### src/rtl/pipeline_hazard_ctrl_pkg.sv
// Shared types and constants for the pipeline hazard controller.
package pipe_pkg;

  typedef enum logic [1:0] {
    RUN      = 2'd0,
    MEM_WAIT = 2'd1,
    ERROR    = 2'd2
  } state_t;

  localparam logic [1:0] FWD_RF  = 2'b00;
  localparam logic [1:0] FWD_WB  = 2'b01;
  localparam logic [1:0] FWD_MEM = 2'b10;

  localparam logic [4:0] REG_ZERO = 5'd0;

endpackage

### src/rtl/pipeline_hazard_ctrl_if.sv
// Datapath <-> hazard controller bundle; the controller uses the slave view.
interface pipeline_hazard_ctrl_if #(
  parameter int unsigned CNT_W = 16
);
  logic [4:0]       if_id_rs, if_id_rt;
  logic [4:0]       id_ex_rs, id_ex_rt;
  logic             id_ex_memread;
  logic             ex_mem_regwrite;
  logic [4:0]       ex_mem_rd;
  logic             mem_wb_regwrite;
  logic [4:0]       mem_wb_rd;
  logic             ex_mem_memaccess;
  logic             dmem_ready;
  logic             branch_taken;
  logic             pc_we, if_id_we, id_ex_we, ex_mem_we;
  logic             if_id_flush, id_ex_flush, ex_mem_flush;
  logic             mem_wb_bubble;
  logic [1:0]       fwd_a, fwd_b;
  logic             dmem_err;
  logic [CNT_W-1:0] stall_count;

  modport master (
    output if_id_rs, if_id_rt, id_ex_rs, id_ex_rt, id_ex_memread,
           ex_mem_regwrite, ex_mem_rd, mem_wb_regwrite, mem_wb_rd,
           ex_mem_memaccess, dmem_ready, branch_taken,
    input  pc_we, if_id_we, id_ex_we, ex_mem_we,
           if_id_flush, id_ex_flush, ex_mem_flush, mem_wb_bubble,
           fwd_a, fwd_b, dmem_err, stall_count
  );

  modport slave (
    input  if_id_rs, if_id_rt, id_ex_rs, id_ex_rt, id_ex_memread,
           ex_mem_regwrite, ex_mem_rd, mem_wb_regwrite, mem_wb_rd,
           ex_mem_memaccess, dmem_ready, branch_taken,
    output pc_we, if_id_we, id_ex_we, ex_mem_we,
           if_id_flush, id_ex_flush, ex_mem_flush, mem_wb_bubble,
           fwd_a, fwd_b, dmem_err, stall_count
  );
endinterface

### src/rtl/pipeline_hazard_ctrl_forward_unit.sv
// Combinational EX-stage operand forwarding select for one source register.
module forward_unit
  import pipe_pkg::*;
(
  input  logic [4:0] src,
  input  logic       ex_mem_regwrite,
  input  logic [4:0] ex_mem_rd,
  input  logic       mem_wb_regwrite,
  input  logic [4:0] mem_wb_rd,
  output logic [1:0] fwd
);
  always_comb begin
    fwd = FWD_RF;
    if (ex_mem_regwrite && ex_mem_rd != REG_ZERO && ex_mem_rd == src)
      fwd = FWD_MEM;
    else if (mem_wb_regwrite && mem_wb_rd != REG_ZERO && mem_wb_rd == src)
      fwd = FWD_WB;
  end
endmodule

### src/rtl/pipeline_hazard_ctrl.sv
// Hazard/sequencing controller: pipeline register enables, flushes,
// forwarding selects and the data-memory wait/timeout state machine.
module pipeline_hazard_ctrl
  import pipe_pkg::*;
#(
  parameter int unsigned TIMEOUT = 64,
  parameter int unsigned CNT_W   = 16
) (
  input  logic                  clk,
  input  logic                  rst_n,
  pipeline_hazard_ctrl_if.slave hz
);
  localparam int unsigned WAIT_W = $clog2(TIMEOUT);
  localparam logic [WAIT_W-1:0] WAIT_LAST = WAIT_W'(TIMEOUT - 1);

  state_t            state;
  logic [WAIT_W-1:0] wait_cnt, wait_inc;
  logic [CNT_W-1:0]  stall_cnt;
  logic              mem_stall, load_use;
  logic              pc_we, if_id_we, id_ex_we, ex_mem_we;
  logic              if_id_flush, id_ex_flush, ex_mem_flush, mem_wb_bubble;
  logic [1:0]        fwd_a_raw, fwd_b_raw;

  assign mem_stall = hz.ex_mem_memaccess && !hz.dmem_ready;
  assign load_use  = hz.id_ex_memread && hz.id_ex_rt != REG_ZERO &&
                     (hz.id_ex_rt == hz.if_id_rs || hz.id_ex_rt == hz.if_id_rt);
  assign wait_inc  = wait_cnt + WAIT_W'(1);

  // Reset is folded into the decode so the pipeline sees hold+flush while rst_n is low.
  always_comb begin
    {pc_we, if_id_we, id_ex_we, ex_mem_we}   = '1;
    {if_id_flush, id_ex_flush, ex_mem_flush} = '0;
    mem_wb_bubble = 1'b0;
    if (!rst_n) begin
      {pc_we, if_id_we, id_ex_we, ex_mem_we}   = '0;
      {if_id_flush, id_ex_flush, ex_mem_flush} = '1;
      mem_wb_bubble = 1'b1;
    end else if (state == ERROR || mem_stall) begin
      {pc_we, if_id_we, id_ex_we, ex_mem_we} = '0;
      mem_wb_bubble = 1'b1;
    end else if (hz.branch_taken) begin
      {if_id_flush, id_ex_flush, ex_mem_flush} = '1;
    end else if (load_use) begin
      pc_we       = 1'b0;
      if_id_we    = 1'b0;
      id_ex_flush = 1'b1;
    end
  end

  // The not-ready cycle seen in RUN counts toward the timeout, hence the
  // comparison on the incremented value.
  always_ff @(posedge clk or negedge rst_n) begin
    if (!rst_n) begin
      state     <= RUN;
      wait_cnt  <= '0;
      stall_cnt <= '0;
    end else begin
      if (!pc_we && stall_cnt != '1)
        stall_cnt <= stall_cnt + CNT_W'(1);
      case (state)
        RUN: begin
          wait_cnt <= '0;
          if (mem_stall) state <= MEM_WAIT;
        end
        MEM_WAIT: begin
          if (hz.dmem_ready) begin
            state    <= RUN;
            wait_cnt <= '0;
          end else if (wait_inc == WAIT_LAST) begin
            state <= ERROR;
          end else begin
            wait_cnt <= wait_inc;
          end
        end
        default: ;
      endcase
    end
  end

  forward_unit u_fwd_a (
    .src             (hz.id_ex_rs),
    .ex_mem_regwrite (hz.ex_mem_regwrite),
    .ex_mem_rd       (hz.ex_mem_rd),
    .mem_wb_regwrite (hz.mem_wb_regwrite),
    .mem_wb_rd       (hz.mem_wb_rd),
    .fwd             (fwd_a_raw)
  );

  forward_unit u_fwd_b (
    .src             (hz.id_ex_rt),
    .ex_mem_regwrite (hz.ex_mem_regwrite),
    .ex_mem_rd       (hz.ex_mem_rd),
    .mem_wb_regwrite (hz.mem_wb_regwrite),
    .mem_wb_rd       (hz.mem_wb_rd),
    .fwd             (fwd_b_raw)
  );

  assign hz.pc_we         = pc_we;
  assign hz.if_id_we      = if_id_we;
  assign hz.id_ex_we      = id_ex_we;
  assign hz.ex_mem_we     = ex_mem_we;
  assign hz.if_id_flush   = if_id_flush;
  assign hz.id_ex_flush   = id_ex_flush;
  assign hz.ex_mem_flush  = ex_mem_flush;
  assign hz.mem_wb_bubble = mem_wb_bubble;
  assign hz.fwd_a         = rst_n ? fwd_a_raw : FWD_RF;
  assign hz.fwd_b         = rst_n ? fwd_b_raw : FWD_RF;
  assign hz.dmem_err      = (state == ERROR);
  assign hz.stall_count   = stall_cnt;

endmodule
### src/flat_wrapper.sv
// flat-port wrapper written by rule: the top's interface ports become plain ports
module pipeline_hazard_ctrl_flat import pipe_pkg::*;
#(
  parameter int unsigned TIMEOUT = 64,
  parameter int unsigned CNT_W   = 16
)
  (clk, rst_n, hz_if_id_rs, hz_if_id_rt, hz_id_ex_rs, hz_id_ex_rt, hz_id_ex_memread, hz_ex_mem_regwrite, hz_ex_mem_rd, hz_mem_wb_regwrite, hz_mem_wb_rd, hz_ex_mem_memaccess, hz_dmem_ready, hz_branch_taken, hz_pc_we, hz_if_id_we, hz_id_ex_we, hz_ex_mem_we, hz_if_id_flush, hz_id_ex_flush, hz_ex_mem_flush, hz_mem_wb_bubble, hz_fwd_a, hz_fwd_b, hz_dmem_err, hz_stall_count);
  pipeline_hazard_ctrl_if #(.CNT_W(CNT_W)) hz_i ();
  input  logic clk;
  input  logic rst_n;
  input wire logic [$bits(hz_i.if_id_rs)-1:0] hz_if_id_rs;
  input wire logic [$bits(hz_i.if_id_rt)-1:0] hz_if_id_rt;
  input wire logic [$bits(hz_i.id_ex_rs)-1:0] hz_id_ex_rs;
  input wire logic [$bits(hz_i.id_ex_rt)-1:0] hz_id_ex_rt;
  input wire logic [$bits(hz_i.id_ex_memread)-1:0] hz_id_ex_memread;
  input wire logic [$bits(hz_i.ex_mem_regwrite)-1:0] hz_ex_mem_regwrite;
  input wire logic [$bits(hz_i.ex_mem_rd)-1:0] hz_ex_mem_rd;
  input wire logic [$bits(hz_i.mem_wb_regwrite)-1:0] hz_mem_wb_regwrite;
  input wire logic [$bits(hz_i.mem_wb_rd)-1:0] hz_mem_wb_rd;
  input wire logic [$bits(hz_i.ex_mem_memaccess)-1:0] hz_ex_mem_memaccess;
  input wire logic [$bits(hz_i.dmem_ready)-1:0] hz_dmem_ready;
  input wire logic [$bits(hz_i.branch_taken)-1:0] hz_branch_taken;
  output wire logic [$bits(hz_i.pc_we)-1:0] hz_pc_we;
  output wire logic [$bits(hz_i.if_id_we)-1:0] hz_if_id_we;
  output wire logic [$bits(hz_i.id_ex_we)-1:0] hz_id_ex_we;
  output wire logic [$bits(hz_i.ex_mem_we)-1:0] hz_ex_mem_we;
  output wire logic [$bits(hz_i.if_id_flush)-1:0] hz_if_id_flush;
  output wire logic [$bits(hz_i.id_ex_flush)-1:0] hz_id_ex_flush;
  output wire logic [$bits(hz_i.ex_mem_flush)-1:0] hz_ex_mem_flush;
  output wire logic [$bits(hz_i.mem_wb_bubble)-1:0] hz_mem_wb_bubble;
  output wire logic [$bits(hz_i.fwd_a)-1:0] hz_fwd_a;
  output wire logic [$bits(hz_i.fwd_b)-1:0] hz_fwd_b;
  output wire logic [$bits(hz_i.dmem_err)-1:0] hz_dmem_err;
  output wire logic [$bits(hz_i.stall_count)-1:0] hz_stall_count;
  assign hz_i.if_id_rs = hz_if_id_rs;
  assign hz_i.if_id_rt = hz_if_id_rt;
  assign hz_i.id_ex_rs = hz_id_ex_rs;
  assign hz_i.id_ex_rt = hz_id_ex_rt;
  assign hz_i.id_ex_memread = hz_id_ex_memread;
  assign hz_i.ex_mem_regwrite = hz_ex_mem_regwrite;
  assign hz_i.ex_mem_rd = hz_ex_mem_rd;
  assign hz_i.mem_wb_regwrite = hz_mem_wb_regwrite;
  assign hz_i.mem_wb_rd = hz_mem_wb_rd;
  assign hz_i.ex_mem_memaccess = hz_ex_mem_memaccess;
  assign hz_i.dmem_ready = hz_dmem_ready;
  assign hz_i.branch_taken = hz_branch_taken;
  assign hz_pc_we = hz_i.pc_we;
  assign hz_if_id_we = hz_i.if_id_we;
  assign hz_id_ex_we = hz_i.id_ex_we;
  assign hz_ex_mem_we = hz_i.ex_mem_we;
  assign hz_if_id_flush = hz_i.if_id_flush;
  assign hz_id_ex_flush = hz_i.id_ex_flush;
  assign hz_ex_mem_flush = hz_i.ex_mem_flush;
  assign hz_mem_wb_bubble = hz_i.mem_wb_bubble;
  assign hz_fwd_a = hz_i.fwd_a;
  assign hz_fwd_b = hz_i.fwd_b;
  assign hz_dmem_err = hz_i.dmem_err;
  assign hz_stall_count = hz_i.stall_count;
  pipeline_hazard_ctrl #(.TIMEOUT(TIMEOUT), .CNT_W(CNT_W)) u_core (.clk(clk), .rst_n(rst_n), .hz(hz_i));
endmodule
### config.mk
export PLATFORM = ihp-sg13g2
export DESIGN_NAME = pipeline_hazard_ctrl_flat
export DESIGN_NICKNAME = d
export VERILOG_FILES = /design/src/rtl/pipeline_hazard_ctrl_pkg.sv /design/src/rtl/pipeline_hazard_ctrl_if.sv /design/src/rtl/pipeline_hazard_ctrl_forward_unit.sv /design/src/rtl/pipeline_hazard_ctrl.sv /design/src/flat_wrapper.sv
export SDC_FILE = /design/constraint.sdc
export NUM_CORES = 1
export LEC_CHECK = 0
export ABC_AREA = 1
export BUFFER_PORTS_ARGS = -buffer_cell sg13g2_buf_2
export CAP_MARGIN = 25
export CORE_MARGIN = 24
export CORE_UTILIZATION = 25
export DETAILED_ROUTE_END_ITERATION = 10
export SLEW_MARGIN = 25
export SYNTH_ARGS = -nofsm -noshare
export SYNTH_HDL_FRONTEND = slang
export SYNTH_SLANG_ARGS = --single-unit
### constraint.sdc
create_clock -name clk -period 3 [get_ports clk]
set_input_delay 0.6 -clock clk [delete_from_list [all_inputs] [get_ports clk]]
set_output_delay 0.6 -clock clk [all_outputs]
set_load 0.01 [all_outputs]
# Word level (Yosys, flattened, before mapping)
# Cells that the tools add are included.
[totals]
output_inout_bits = 29
latch_bits = 0
ram_bits = 0
mem_count = 0
romBits = 0
elab_cells = 67
register_bits = 24
[classes]
n_bitwise = 0
magnitude_cmp = 0
n_div = 0
reduce_logical = 21
mux = 28
n_addsub = 2
shift = 0
n_mul = 0
eq_ne = 13
[ops]
columns = ["operator", "n"]
rows = [
  ["5-bit == test", 6],
  ["1-bit 2-to-1 mux", 17],
  ["16-bit by 1-bit adder with 16-bit output, second input constant", 1],
  ["16-bit inequality test, second input constant", 1],
  ["5-bit nonzero test", 3],
  ["2-bit 2-to-1 mux", 7],
  ["6-bit 2-to-1 mux", 2],
  ["6-bit case mux with 2 select lines", 1],
  ["1-bit logical AND", 10],
  ["6-bit by 1-bit adder with 6-bit output, second input constant", 1],
  ["6-bit == test, second input constant", 1],
  ["2-bit case mux with 2 select lines", 1],
  ["3-bit by 2-bit inequality test with 1-bit output, second input constant", 1],
  ["3-bit inequality test, second input constant", 1],
  ["3-bit AND reduction", 1],
  ["2-bit by 1-bit == test with 1-bit output, second input constant", 1],
  ["2-bit == test, second input constant", 1],
  ["1-bit zero test", 2],
  ["2-bit zero test", 1],
  ["1-bit logical OR", 2],
  ["2-bit by 1-bit inequality test with 1-bit output, second input constant", 1],
  ["2-bit AND reduction", 1],
  ["2-bit nonzero test", 1],
]

# Depth between registers and ports, before layout
# Gate-level depths: netlist (run 1).
[logic_depth]
depth_word = 9
depth_mapped = 12
depth_no_buf = 10

# Hierarchy
# Synthesis (run 1) repeated with hierarchy kept, for this count alone.
[unflattened]
cells_unflattened = 278
hier_area_um2 = 3416.4
[by_module_without_submodules]
columns = ["mod", "seq_area_each_um2", "cells_per_inst", "n_inst", "area_each_um2"]
rows = [
  ["pipeline_hazard_ctrl", 1175.7, 194, 1, 2708.9],
  ["forward_unit", 0.0, 42, 2, 353.8],
]

# Worst setup path after synthesis (run 1)
# OpenSTA, ideal clock, no wires.
[synth_timing]
kind = "input to output"
startpoint = "in hz_dmem_ready"
endpoint = "out hz_pc_we"
path_buffers = 1
stages = 5
slack_ps = 1043
required_time_ps = 2400
arrival_ps = 1357
path_cell_list = "inv_1 a221oi_1 nand2_2 inv_1 buf_1"
[synth_via]
elab_chain_len = 5
[synth_lines]
columns = ["item", "line", "rtl"]
rows = [
  ["start: declaration", "flat_wrapper.sv:21", "input wire logic [$bits(hz_i.dmem_ready)-1:0] hz_dmem_ready;"],
  ["1-bit zero test", "pipeline_hazard_ctrl.sv:24", "assign mem_stall = hz.ex_mem_memaccess && !hz.dmem_ready;"],
  ["1-bit logical AND", "pipeline_hazard_ctrl.sv:24", ""],
  ["1-bit logical OR", "pipeline_hazard_ctrl.sv:38", "end else if (state == ERROR || mem_stall) begin"],
  ["1-bit 2-to-1 mux (2 in series)", "n/a", ""],
  ["end: declaration", "flat_wrapper.sv:23", "output wire logic [$bits(hz_i.pc_we)-1:0] hz_pc_we;"],
]
# No other way between the ends.

# Worst setup path after layout (run 1)
[layout_timing]
startpoint = "reg u_core.stall_cnt[0], in the netlist u_core.hz.stall_count[0]"
endpoint = "reg u_core.stall_cnt[5], in the netlist u_core.hz.stall_count[5]"
[layout_via]
elab_chain_len = 2
word_cells_on_any_way = 3
cone_classes = "add/sub (1); eq/ne (1); reduce/logical (1)"
[layout_lines]
columns = ["item", "line", "rtl"]
rows = [
  ["start: declaration", "pipeline_hazard_ctrl.sv:18", "logic [CNT_W-1:0] stall_cnt;"],
  ["start signal: assignment", "pipeline_hazard_ctrl.sv:59", "stall_cnt <= stall_cnt + CNT_W'(1);"],
  ["branches (longest 2 deep; another with 16-bit by 1-bit adder with 16-bit output)", "n/a", ""],
]
# Parallel ways; which one is timed is not known.
# A chain may end at the register's enable or synchronous reset.

==> results of run 1 <==
[registers in the layout (all words and copies together) (netlist names)]
signal	count
u_core.wait_cnt	6
u_core.state	2
u_core.hz.stall_count	16
[where the power goes]
part	switching [W]	internal, W
combinational	0.000103	0.0000929
clock	0.0000689	0.0000615
sequential	0.0000361	0.000501
[kinds of logic (layout without fill, tap and decap cells)]
logic type | Yosys count | after routing | synth area share (%)
simple gates | 113 | 113 | 31.4
buf+inv | 36 | 110 | 7.63
xor+xnor | 36 | 36 | 16.6
flops | 24 | 24 | 37.5
compound gates | 23 | 23 | 6.82
[worst min path at each step]
stage	startpoint	endpoint	slack, ns	depth (start not counted)
2_1_floorplan	u_core.wait_cnt[3]	u_core.wait_cnt[3]	0.26	2
3_3_place_gp	u_core.wait_cnt[3]	u_core.wait_cnt[3]	0.28	2
3_5_place_dp	u_core.wait_cnt[3]	u_core.wait_cnt[3]	0.28	2
4_1_cts	u_core.wait_cnt[3]	u_core.wait_cnt[3]	0.29	2
5_1_grt	u_core.wait_cnt[3]	u_core.wait_cnt[3]	0.31	2
6_report	u_core.wait_cnt[3]	u_core.wait_cnt[3]	0.28	2
[per-layer routing]
| metal | wire [um] | vias to the layer above |
|---|---|---|
| Metal1 | - | 914 |
| Metal2 | 3700 | 730 |
| Metal3 | 3490 | 14 |
| Metal4 | 74 | 0 |
| Metal5 | 0 | - |
[through the flow]
step	power (W)	area [um2]
after floorplan	0.000653	3140
after detailed placement	0.000740	3730
after CTS	0.000871	3800
after global routing	0.000909	3800
final	0.000864	3800
after global placement	0.000734	3730
[cell usage after synthesis (all sizes together)]
master,count
a221oi,1
xor2,20
o21ai,9
nand3b,1
nand3,20
xnor2,16
nand2,40
and4,1
or3,1
nor3,13
nor2,18
nand4,5
buf,7
and2,1
inv,29
nor2b,9
and3,1
nor4,3
dfrbpq,24
a21oi,13
[tightest hold or removal path, cell delays in order (launching register included)]
cell and delay, ns:
dfrbpq_1 0.18, a21oi_1 0.04, nor2_1 0.03
[area by class of cell]
| type | count | area [um2] |
|---|---|---|
| clock buffers | 5 | 72.6 |
| fillers | 795 | 8040 |
| inverters | 29 | 158 |
| multi-input cells | 172 | 1720 |
| flip-flops and latches | 24 | 1180 |
| repair buffers | 76 | 671 |
==> flow_metrics.tcl, run 1 <==
set metrics [dict create \
    period_minus_slack_ns 2.08 \
    cp_common_cell "nor3_2" \
    crit_start "u_core.hz.stall_count[0]" \
    place_inst 301 \
    first_pass_iters 4 \
    final_common_cell "buf_2" \
    io_pins 67 \
    arrival_ns 2.16 \
    crit_chain "nand2_2 -> nor3_2 -> nand4_1 -> nor3_2 -> nand3_1 -> nor3_2 -> nand3_1 -> nand2_2 -> buf_1 -> buf_1 -> nand2_1 -> nand2_1" \
    path_depth 12 \
    synth_seq_cells 24 \
    crit_end "u_core.hz.stall_count[5]" \
    num_rows 28 \
    rr_worst_depth 12 \
    antenna_cells 0 \
    finalNetCount 346 \
    yosys_warnings 1 \
    start_util_pct 26.5 \
    syn-cell-area_um2 3140 \
    drv_fanout 0 \
    layout_setup_ws_ns 0.917 \
    ctsHoldBuffers 0 \
    drv_slew 0 \
    clock_skew_ns 0.00488 \
    ant_nets 0 \
    tapCellCount 0 \
    grt_use_metal2_pct 8.91 \
    stdcell_count 306 \
    portBuffers 66 \
    cts_max_level 2 \
    routed_wl_um 7260 \
    drcViolationCount 0 \
    finalHoldViolCount 0 \
    fmax_mhz 480 \
    relSlewSlack_pct 83.0 \
    crit_buf_inv 2 \
    vias_per_cell 5.42 \
    cpPeakStageDelay_ns 0.24 \
    path_clk_slew_ns 0.05 \
    die-width_um 160 \
    first_global_vias 1748 \
    rsz0062_at_grt "false" \
    dp_slack_ns 0.889 \
    crit_fanout 8 \
    clockRootBuffer "buf_4" \
    postCtsSetupBuffers 0 \
    clockBufferDepth 2 \
    core-area_um2 11800 \
    finalSetupViolCount 0 \
    power_density_nw_per_um2 227 \
    tritoncts "done" \
    hold_path_class "reg -> reg" \
    final_core_util_pct 32.1 \
    hold_slack_ns 0.285 \
    num_vias 1658 \
    syn_area_per_cell_um2 13.5 \
    die_h_um 160 \
    netlist.area_leader.share_pct 37.5 \
    globalRouteTotalUtil_pct 3.84 \
    reg2reg_from "u_core.hz.stall_count[0]" \
    grt_max_degree 9 \
    layout_common_cells "66 x buf_2, 36 x nand2_1, 29 x inv_1" \
    die-area_um2 25600 \
    metal3_usage_pct 6.67 \
    required_ns 3.07 \
    reg2reg_slack_ns 0.92 \
    ys_seq_area_share_pct 37.5 \
    max_slew.worst_pin.slew_ns 0.427 \
    crit_family "simple AND/OR/NAND/NOR gates" \
    reg2reg_to "u_core.hz.stall_count[5]" \
    crit_slowest_cell "dfrbpq_1" \
    ys_types 24 \
    start_kind "flop" \
    postSynthCellCount 232 \
    place_hpwl_um 6110 \
    grt.busiest_layer "Metal2" \
    drive_above_1_share_pct 25.5 \
    clk_latency_ns 0.19 \
    min_period_over_period_pct 69.4 \
    outcome "completed" \
    synthToLayoutAreaGrowth_pct 21.1 \
    cts.sinks 24 \
    vdd_drop_max_mv 2.15 \
    grt_pass1_wl_um 11200 \
    power.leakage_nw 518 \
    gp_congestion 0.554 \
    cts_resized 0 \
    cts_buffers 5 \
    synth_top_cell_by_area "dfrbpq_1" \
    mappedNetlistNets 270 \
    drtIter0Drc 81 \
    antenna_found_initial 0 \
    grtUsagemetal4_pct 0 \
    synth.area.top_cells "dfrbpq_1 37%, xor2_1 9.2%, nand2_1 8.3%" \
    critPathKind "reg -> reg" \
    grt_overflow 0 \
    post_drt_wl_per_cell_um 23.7 \
    drv_cap 0 \
    fin_tns_setup_ns 0 \
    cp-end-kind "flop" \
]
No activity file was read; power rests on OpenSTA's default activity.
==> run 2, diff against run 1 <==
--- a/config.mk
+++ b/config.mk
@@ -5,7 +5,7 @@
 export SDC_FILE = /design/constraint.sdc
 export NUM_CORES = 1
 export LEC_CHECK = 0
-export ABC_AREA = 1
+export ABC_AREA = 0
 export BUFFER_PORTS_ARGS = -buffer_cell sg13g2_buf_2
 export CAP_MARGIN = 25
 export CORE_MARGIN = 24
==> constraint.sdc (replaced) <==
create_clock -name clk -period 1.7 [get_ports clk]
set_input_delay 0.34 -clock clk [delete_from_list [all_inputs] [get_ports clk]]
set_output_delay 0.34 -clock clk [all_outputs]
set_load 0.01 [all_outputs]
==> run 2 against run 1 <==
Against the previous run:
- first-iteration DRC count decreased by 27%
- setup slack got worse by 0.72 ns
- worst hold slack improved by 0.0088 ns
- highest routed layer unchanged
- combinational power grew 41%
- largest power group unchanged
- sequential cell count did not move
- clock power increased by 67%
==> flow_metrics.tcl, run 2 <==
set metrics [dict create \
    relSlewSlack_pct 89.4 \
    postSynthCellCount 179 \
    grt_overflow 0 \
    yosys_warnings 1 \
    grt_max_degree 9 \
    io_pins 67 \
    start_util_pct 26.3 \
    reg2reg_to "u_core.hz.stall_count[0]" \
    drive_above_1_share_pct 28.6 \
    synthMuxAreaShare_pct 1.27 \
    clockRootBuffer "buf_4" \
    synth.area.top_cells "dfrbpq_1 41%, xor2_1 11%, xnor2_1 10%" \
    synth_compound_area_share_pct 7.30 \
    fin_tns_setup_ns 0 \
    tapCellCount 0 \
    placed_area_um2 3450 \
    die_h_um 155 \
    dp_slack_ns 0.105 \
    netlist.area_leader.share_pct 41.2 \
    postCtsSetupBuffers 0 \
    reg2reg_from "u_core.hz.stall_count[1]" \
    first_pass_iters 4 \
    ys_top_cells_by_count "24 x dfrbpq_1, 22 x xor2_1, 20 x xnor2_1, 16 x nand3_1, 16 x o21ai_1" \
    grt_pass1_wl_um 10200 \
    crit_start "u_core.hz.stall_count[1]" \
    cts_max_level 2 \
    antenna_cells 0 \
    cts.sinks 24 \
    outcome "completed" \
    min_period_over_period_pct 88.4 \
    power_density_nw_per_um2 405 \
    ctsHoldBuffers 0 \
    drv_slew 0 \
    mappedNetlistNets 217 \
    rsz0062_at_grt "false" \
    arrival_ns 1.59 \
    die-area_um2 24000 \
    routed_wl_um 6660 \
    cts_buffers 5 \
    crit_fanout 8 \
    ys_types 26 \
    ant_nets 0 \
    drtIter0Drc 59 \
    yosys.area_share.simple_pct 24.5 \
    rr_worst_depth 7 \
    syn_area_per_cell_um2 16.0 \
    final_common_cell "buf_2" \
    critPathKind "reg -> reg" \
    synth_comb_area_leader "simple AND/OR/NAND/NOR gates" \
    vdd_drop_max_mv 4.77 \
    num_rows 27 \
    antenna_found_initial 0 \
    max_slew.worst_pin.slew_ns 0.265 \
    finalHoldViolCount 0 \
    path_clk_slew_ns 0.04 \
    dr_wl_metal3_um 3450 \
    ys.flop_type "dfrbpq_1" \
    start_kind "flop" \
    hold_path_class "reg -> reg" \
    cp-end-kind "flop" \
    power.leakage_nw 473 \
    largest_register_ffs 16 \
    gp_congestion 0.589 \
    first_global_vias 1570 \
    place_hpwl_um 5730 \
    finalSetupViolCount 0 \
    portBuffers 66 \
    ys_seq_area_share_pct 41.2 \
    die-width_um 155 \
    synth-xor-area-share_pct 21.3 \
    metal2_length_um 3150 \
    syn-cell-area_um2 2860 \
    fin_area_um2 3520 \
    synth_seq_cells 24 \
    synth.most_common_cell "dfrbpq_1" \
    tritoncts "done" \
    num_vias 1428 \
    clock_skew_ns 0.00346 \
    wl_metal4_um 49 \
    required_ns 1.78 \
    layout_setup_ws_ns 0.197 \
    period_minus_slack_ns 1.50 \
    clockBufferDepth 2 \
    finalNetCount 292 \
    synth_top_cell_by_area "dfrbpq_1" \
    fmax_mhz 665 \
    drcViolationCount 0 \
    reg2reg_slack_ns 0.20 \
    drv_fanout 0 \
    hold_slack_ns 0.293 \
    core-area_um2 10900 \
    clk_latency_ns 0.19 \
    vias_per_cell 5.67 \
    layout_common_cells "66 x buf_2, 24 x dfrbpq_1, 22 x xor2_1" \
    cts_resized 0 \
    drv_cap 0 \
    synthToLayoutAreaGrowth_pct 23.4 \
    post_drt_wl_per_cell_um 26.4 \
    crit_end "u_core.hz.stall_count[0]" \
    globalRouteTotalUtil_pct 3.79 \
]
run 2: cell count changes after synthesis, moves of 3 or more:
cell / before / now
inv_1: 29 / 8
nand2b_1: 0 / 8
xnor2_1: 16 / 20
nand2_2: 4 / 0
nor3_1: 10 / 7
nand3_1: 20 / 16
nand2_1: 36 / 6
and2_1: 1 / 6
nor2b_1: 9 / 1
nor3_2: 3 / 0
or4_1: 0 / 3
nor2_1: 18 / 8
o21ai_1: 9 / 16
a21oi_1: 13 / 3
run 2: cell families (layout without fill, tap and decap cells):
group	Yosys count	after routing
compound gates	22	22
xor+xnor	42	42
buf+inv	16	89
flops	24	24
mux	2	2
simple gates	73	73
run 2: worst min-delay path by stage:
stage | startpoint | end | slack [ns] | cells past startpoint
floorplan | u_core.wait_cnt[5] | u_core.wait_cnt[5] | 0.27 | 1
global placement | u_core.hz.stall_count[6] | u_core.hz.stall_count[6] | 0.29 | 1
detailed placement | u_core.hz.stall_count[12] | u_core.hz.stall_count[12] | 0.29 | 1
CTS | u_core.hz.stall_count[12] | u_core.hz.stall_count[12] | 0.30 | 1
global route | u_core.hz.stall_count[12] | u_core.hz.stall_count[12] | 0.32 | 1
finish | u_core.hz.stall_count[12] | u_core.hz.stall_count[12] | 0.29 | 1
run 2: power by group:
part | internal (W) | switching [W]
clock network | 0.000108 | 0.000111
logic | 0.000144 | 0.000131
registers | 0.000879 | 0.0000547
run 2: cell type report:
cell class,count,area (um2)
fill,729,7350
multi-input combinational,139,1550
sequential,24,1180
timing repair buffer,76,679
clock buffer,5,72.6
inverter,8,43.5
run 2: worst max-delay path, cell delays in order, from the launching register on:
cell,delay (ns)
dfrbpq_1,0.22
and4_1,0.21
and4_1,0.21
and3_1,0.15
nand4_1,0.25
buf_4,0.17
a21o_1,0.12
and2_1,0.07
run 2: metrics by stage:
step | power, W | instances | utilization (%)
floorplan | 0.00107 | 179 | -
global placement | 0.00122 | 247 | 31.7
detailed placement | 0.00122 | 247 | 31.7
CTS | 0.00144 | 252 | 32.4
global route | 0.00150 | 252 | 32.4
finish | 0.00143 | 252 | 32.4
run 2: per-layer routing:
layer   share of wire [%]  GRT usage [%]  vias to the layer above
Metal1                  -              -                      787
Metal2                 47           8.41                      627
Metal3                 52           6.89                       14
Metal4               0.74              0                        0
Metal5                  0              0                        -
==> run 3, diff against run 2 <==
--- a/config.mk
+++ b/config.mk
@@ -8,7 +8,6 @@
 export ABC_AREA = 0
 export BUFFER_PORTS_ARGS = -buffer_cell sg13g2_buf_2
 export CAP_MARGIN = 25
-export CORE_MARGIN = 24
 export CORE_UTILIZATION = 25
 export DETAILED_ROUTE_END_ITERATION = 10
 export SLEW_MARGIN = 25
==> run 3 against run 2 <==
Against the previous run:
- sequential cell count did not move
- first-iteration DRC count up 15%
- combinational power is essentially flat
- core utilization down 0.050 points
- power increased by 0.39%
- clock skew decreased by 0.0013 ns
- clock power increased by 2%
- cell area is 0.15% lower
- critical endpoint unchanged
- sequential share of layout area up 0.052 points
- setup slack better by 0.0039 ns
==> flow_metrics.tcl, run 3 (same netlist as run 2, synthesis figures left out) <==
set metrics [dict create \
    grtUsagemetal4_pct 0 \
    tapCellCount 0 \
    required_ns 1.78 \
    stdcell_count 252 \
    globalRouteTotalUtil_pct 4.42 \
    drcViolationCount 0 \
    die-area_um2 20100 \
    grt_max_degree 9 \
    cts.sinks 24 \
    num_vias 1433 \
    post_drt_wl_per_cell_um 25.3 \
    tritoncts "done" \
    reg2reg_slack_ns 0.20 \
    outcome "completed" \
    ctsHoldBuffers 0 \
    relSlewSlack_pct 91.3 \
    power_density_nw_per_um2 408 \
    start_kind "flop" \
    grt_overflow 0 \
    crit_slowest_cell "dfrbpq_1" \
    ant_nets 0 \
    reg2reg_from "u_core.hz.stall_count[0]" \
    cp_common_cell "and4_1" \
    reg2reg_to "u_core.hz.stall_count[0]" \
    cpPeakStageDelay_ns 0.23 \
    place_inst 247 \
    antenna_cells 0 \
    path_clk_slew_ns 0.04 \
    layout_common_cells "67 x buf_2, 24 x dfrbpq_1, 22 x xor2_1" \
    cts_resized 0 \
    clockBufferDepth 2 \
    fill_cells 719 \
    place_hpwl_um 5350 \
    portBuffers 66 \
    die-width_um 142 \
    grt_pass1_wl_um 9990 \
    gp_congestion 0.595 \
    period_minus_slack_ns 1.50 \
    grt.busiest_layer "Metal2" \
    synthToLayoutAreaGrowth_pct 23.2 \
    drtIter0Drc 68 \
    max_slew.worst_pin.slew_ns 0.219 \
    grt_use_metal2_pct 9.97 \
    first_pass_iters 4 \
    final_common_cell "buf_2" \
    io_pins 67 \
    finalNetCount 292 \
    cp-end-kind "flop" \
    vias_per_cell 5.69 \
    arrival_ns 1.58 \
    crit_fanout 8 \
    clockRootBuffer "buf_4" \
    die_h_um 142 \
    drv_cap 0 \
    drive_above_1_share_pct 28.6 \
    drv_fanout 0 \
    routed_wl_um 6360 \
    crit_start "u_core.hz.stall_count[0]" \
    finalSetupViolCount 0 \
    clock_skew_ns 0.00212 \
    crit_end "u_core.hz.stall_count[0]" \
    hold_path_class "reg -> reg" \
    cts_max_level 2 \
    fmax_mhz 667 \
    clk_latency_ns 0.19 \
    rsz0062_at_grt "false" \
    num_rows 27 \
    power.leakage_nw 477 \
    rr_worst_depth 7 \
    drv_slew 0 \
    min_period_over_period_pct 88.2 \
    largest_register_ffs 16 \
    metal3_usage_pct 7.90 \
    finalHoldViolCount 0 \
    crit_chain "and4_1 -> and4_1 -> and3_1 -> nand4_1 -> buf_2 -> a21o_1 -> and2_1" \
    start_util_pct 26.3 \
    first_global_vias 1544 \
    postCtsSetupBuffers 0 \
    core-area_um2 10900 \
    antenna_found_initial 0 \
    vdd_drop_max_mv 6.68 \
    fin_tns_setup_ns 0 \
    critPathKind "reg -> reg" \
    cts_buffers 5 \
]
run 3: cell types whose count changed in the layout (fill, tap and decap cells not counted):
| cell | previous run | this run |
|---|---|---|
| buf_2 | 66 | 67 |
| buf_4 | 6 | 5 |
run 3: power by group:
part           internal, W  total [W]  switching [W]
Combinational     0.000144   0.000275       0.000131
Sequential        0.000879   0.000936      0.0000570
Clock             0.000108   0.000223       0.000114
run 3: worst max-delay path: cells and delay by family (launching register included):
family	cells	cell delay, ns
and+or+nand+nor	5	0.84
AOI/OAI and AO/OA	1	0.13
buffers and inverters	1	0.18
DFF	1	0.23
run 3: area by class of cell:
class                      count  area (um2)  area share (%)
clock buffer                   5        72.6            2.06
inverter                       8        43.5            1.24
multi-input combinational    139        1550            44.1
sequential                    24        1180            33.4
timing repair buffer          76         673            19.1
run 3: worst min path at each step:
| stage | startpoint | end | slack, ns | cells after the start |
|---|---|---|---|---|
| 4_1_cts | u_core.hz.stall_count[6] | u_core.hz.stall_count[6] | 0.30 | 1 |
| 6_report | u_core.hz.stall_count[12] | u_core.hz.stall_count[12] | 0.29 | 1 |
| 3_3_place_gp | u_core.hz.stall_count[8] | u_core.hz.stall_count[8] | 0.28 | 1 |
| 5_1_grt | u_core.hz.stall_count[6] | u_core.hz.stall_count[6] | 0.32 | 1 |
| 2_1_floorplan | u_core.wait_cnt[5] | u_core.wait_cnt[5] | 0.27 | 1 |
| 3_5_place_dp | u_core.hz.stall_count[6] | u_core.hz.stall_count[6] | 0.29 | 1 |
run 3: routing by layer:
metal | vias up | routed length [um]
Metal5 | - | 0
Metal4 | 0 | 41
Metal3 | 10 | 3280
Metal2 | 639 | 3040
Metal1 | 784 | -
run 3: stage by stage:
step	setup WS, ns	hold slack [ns]	power (W)	util [%]	instance area, um2
final	0.201	0.295	0.00143	32.3	3520
after global placement	0.166	0.283	0.00122	31.7	3450
after floorplan	0.178	0.272	0.00107	-	2860
after CTS	0.190	0.301	0.00145	32.3	3520
after global routing	0.0954	0.321	0.00150	32.3	3520
after detailed placement	0.123	0.289	0.00123	31.7	3450
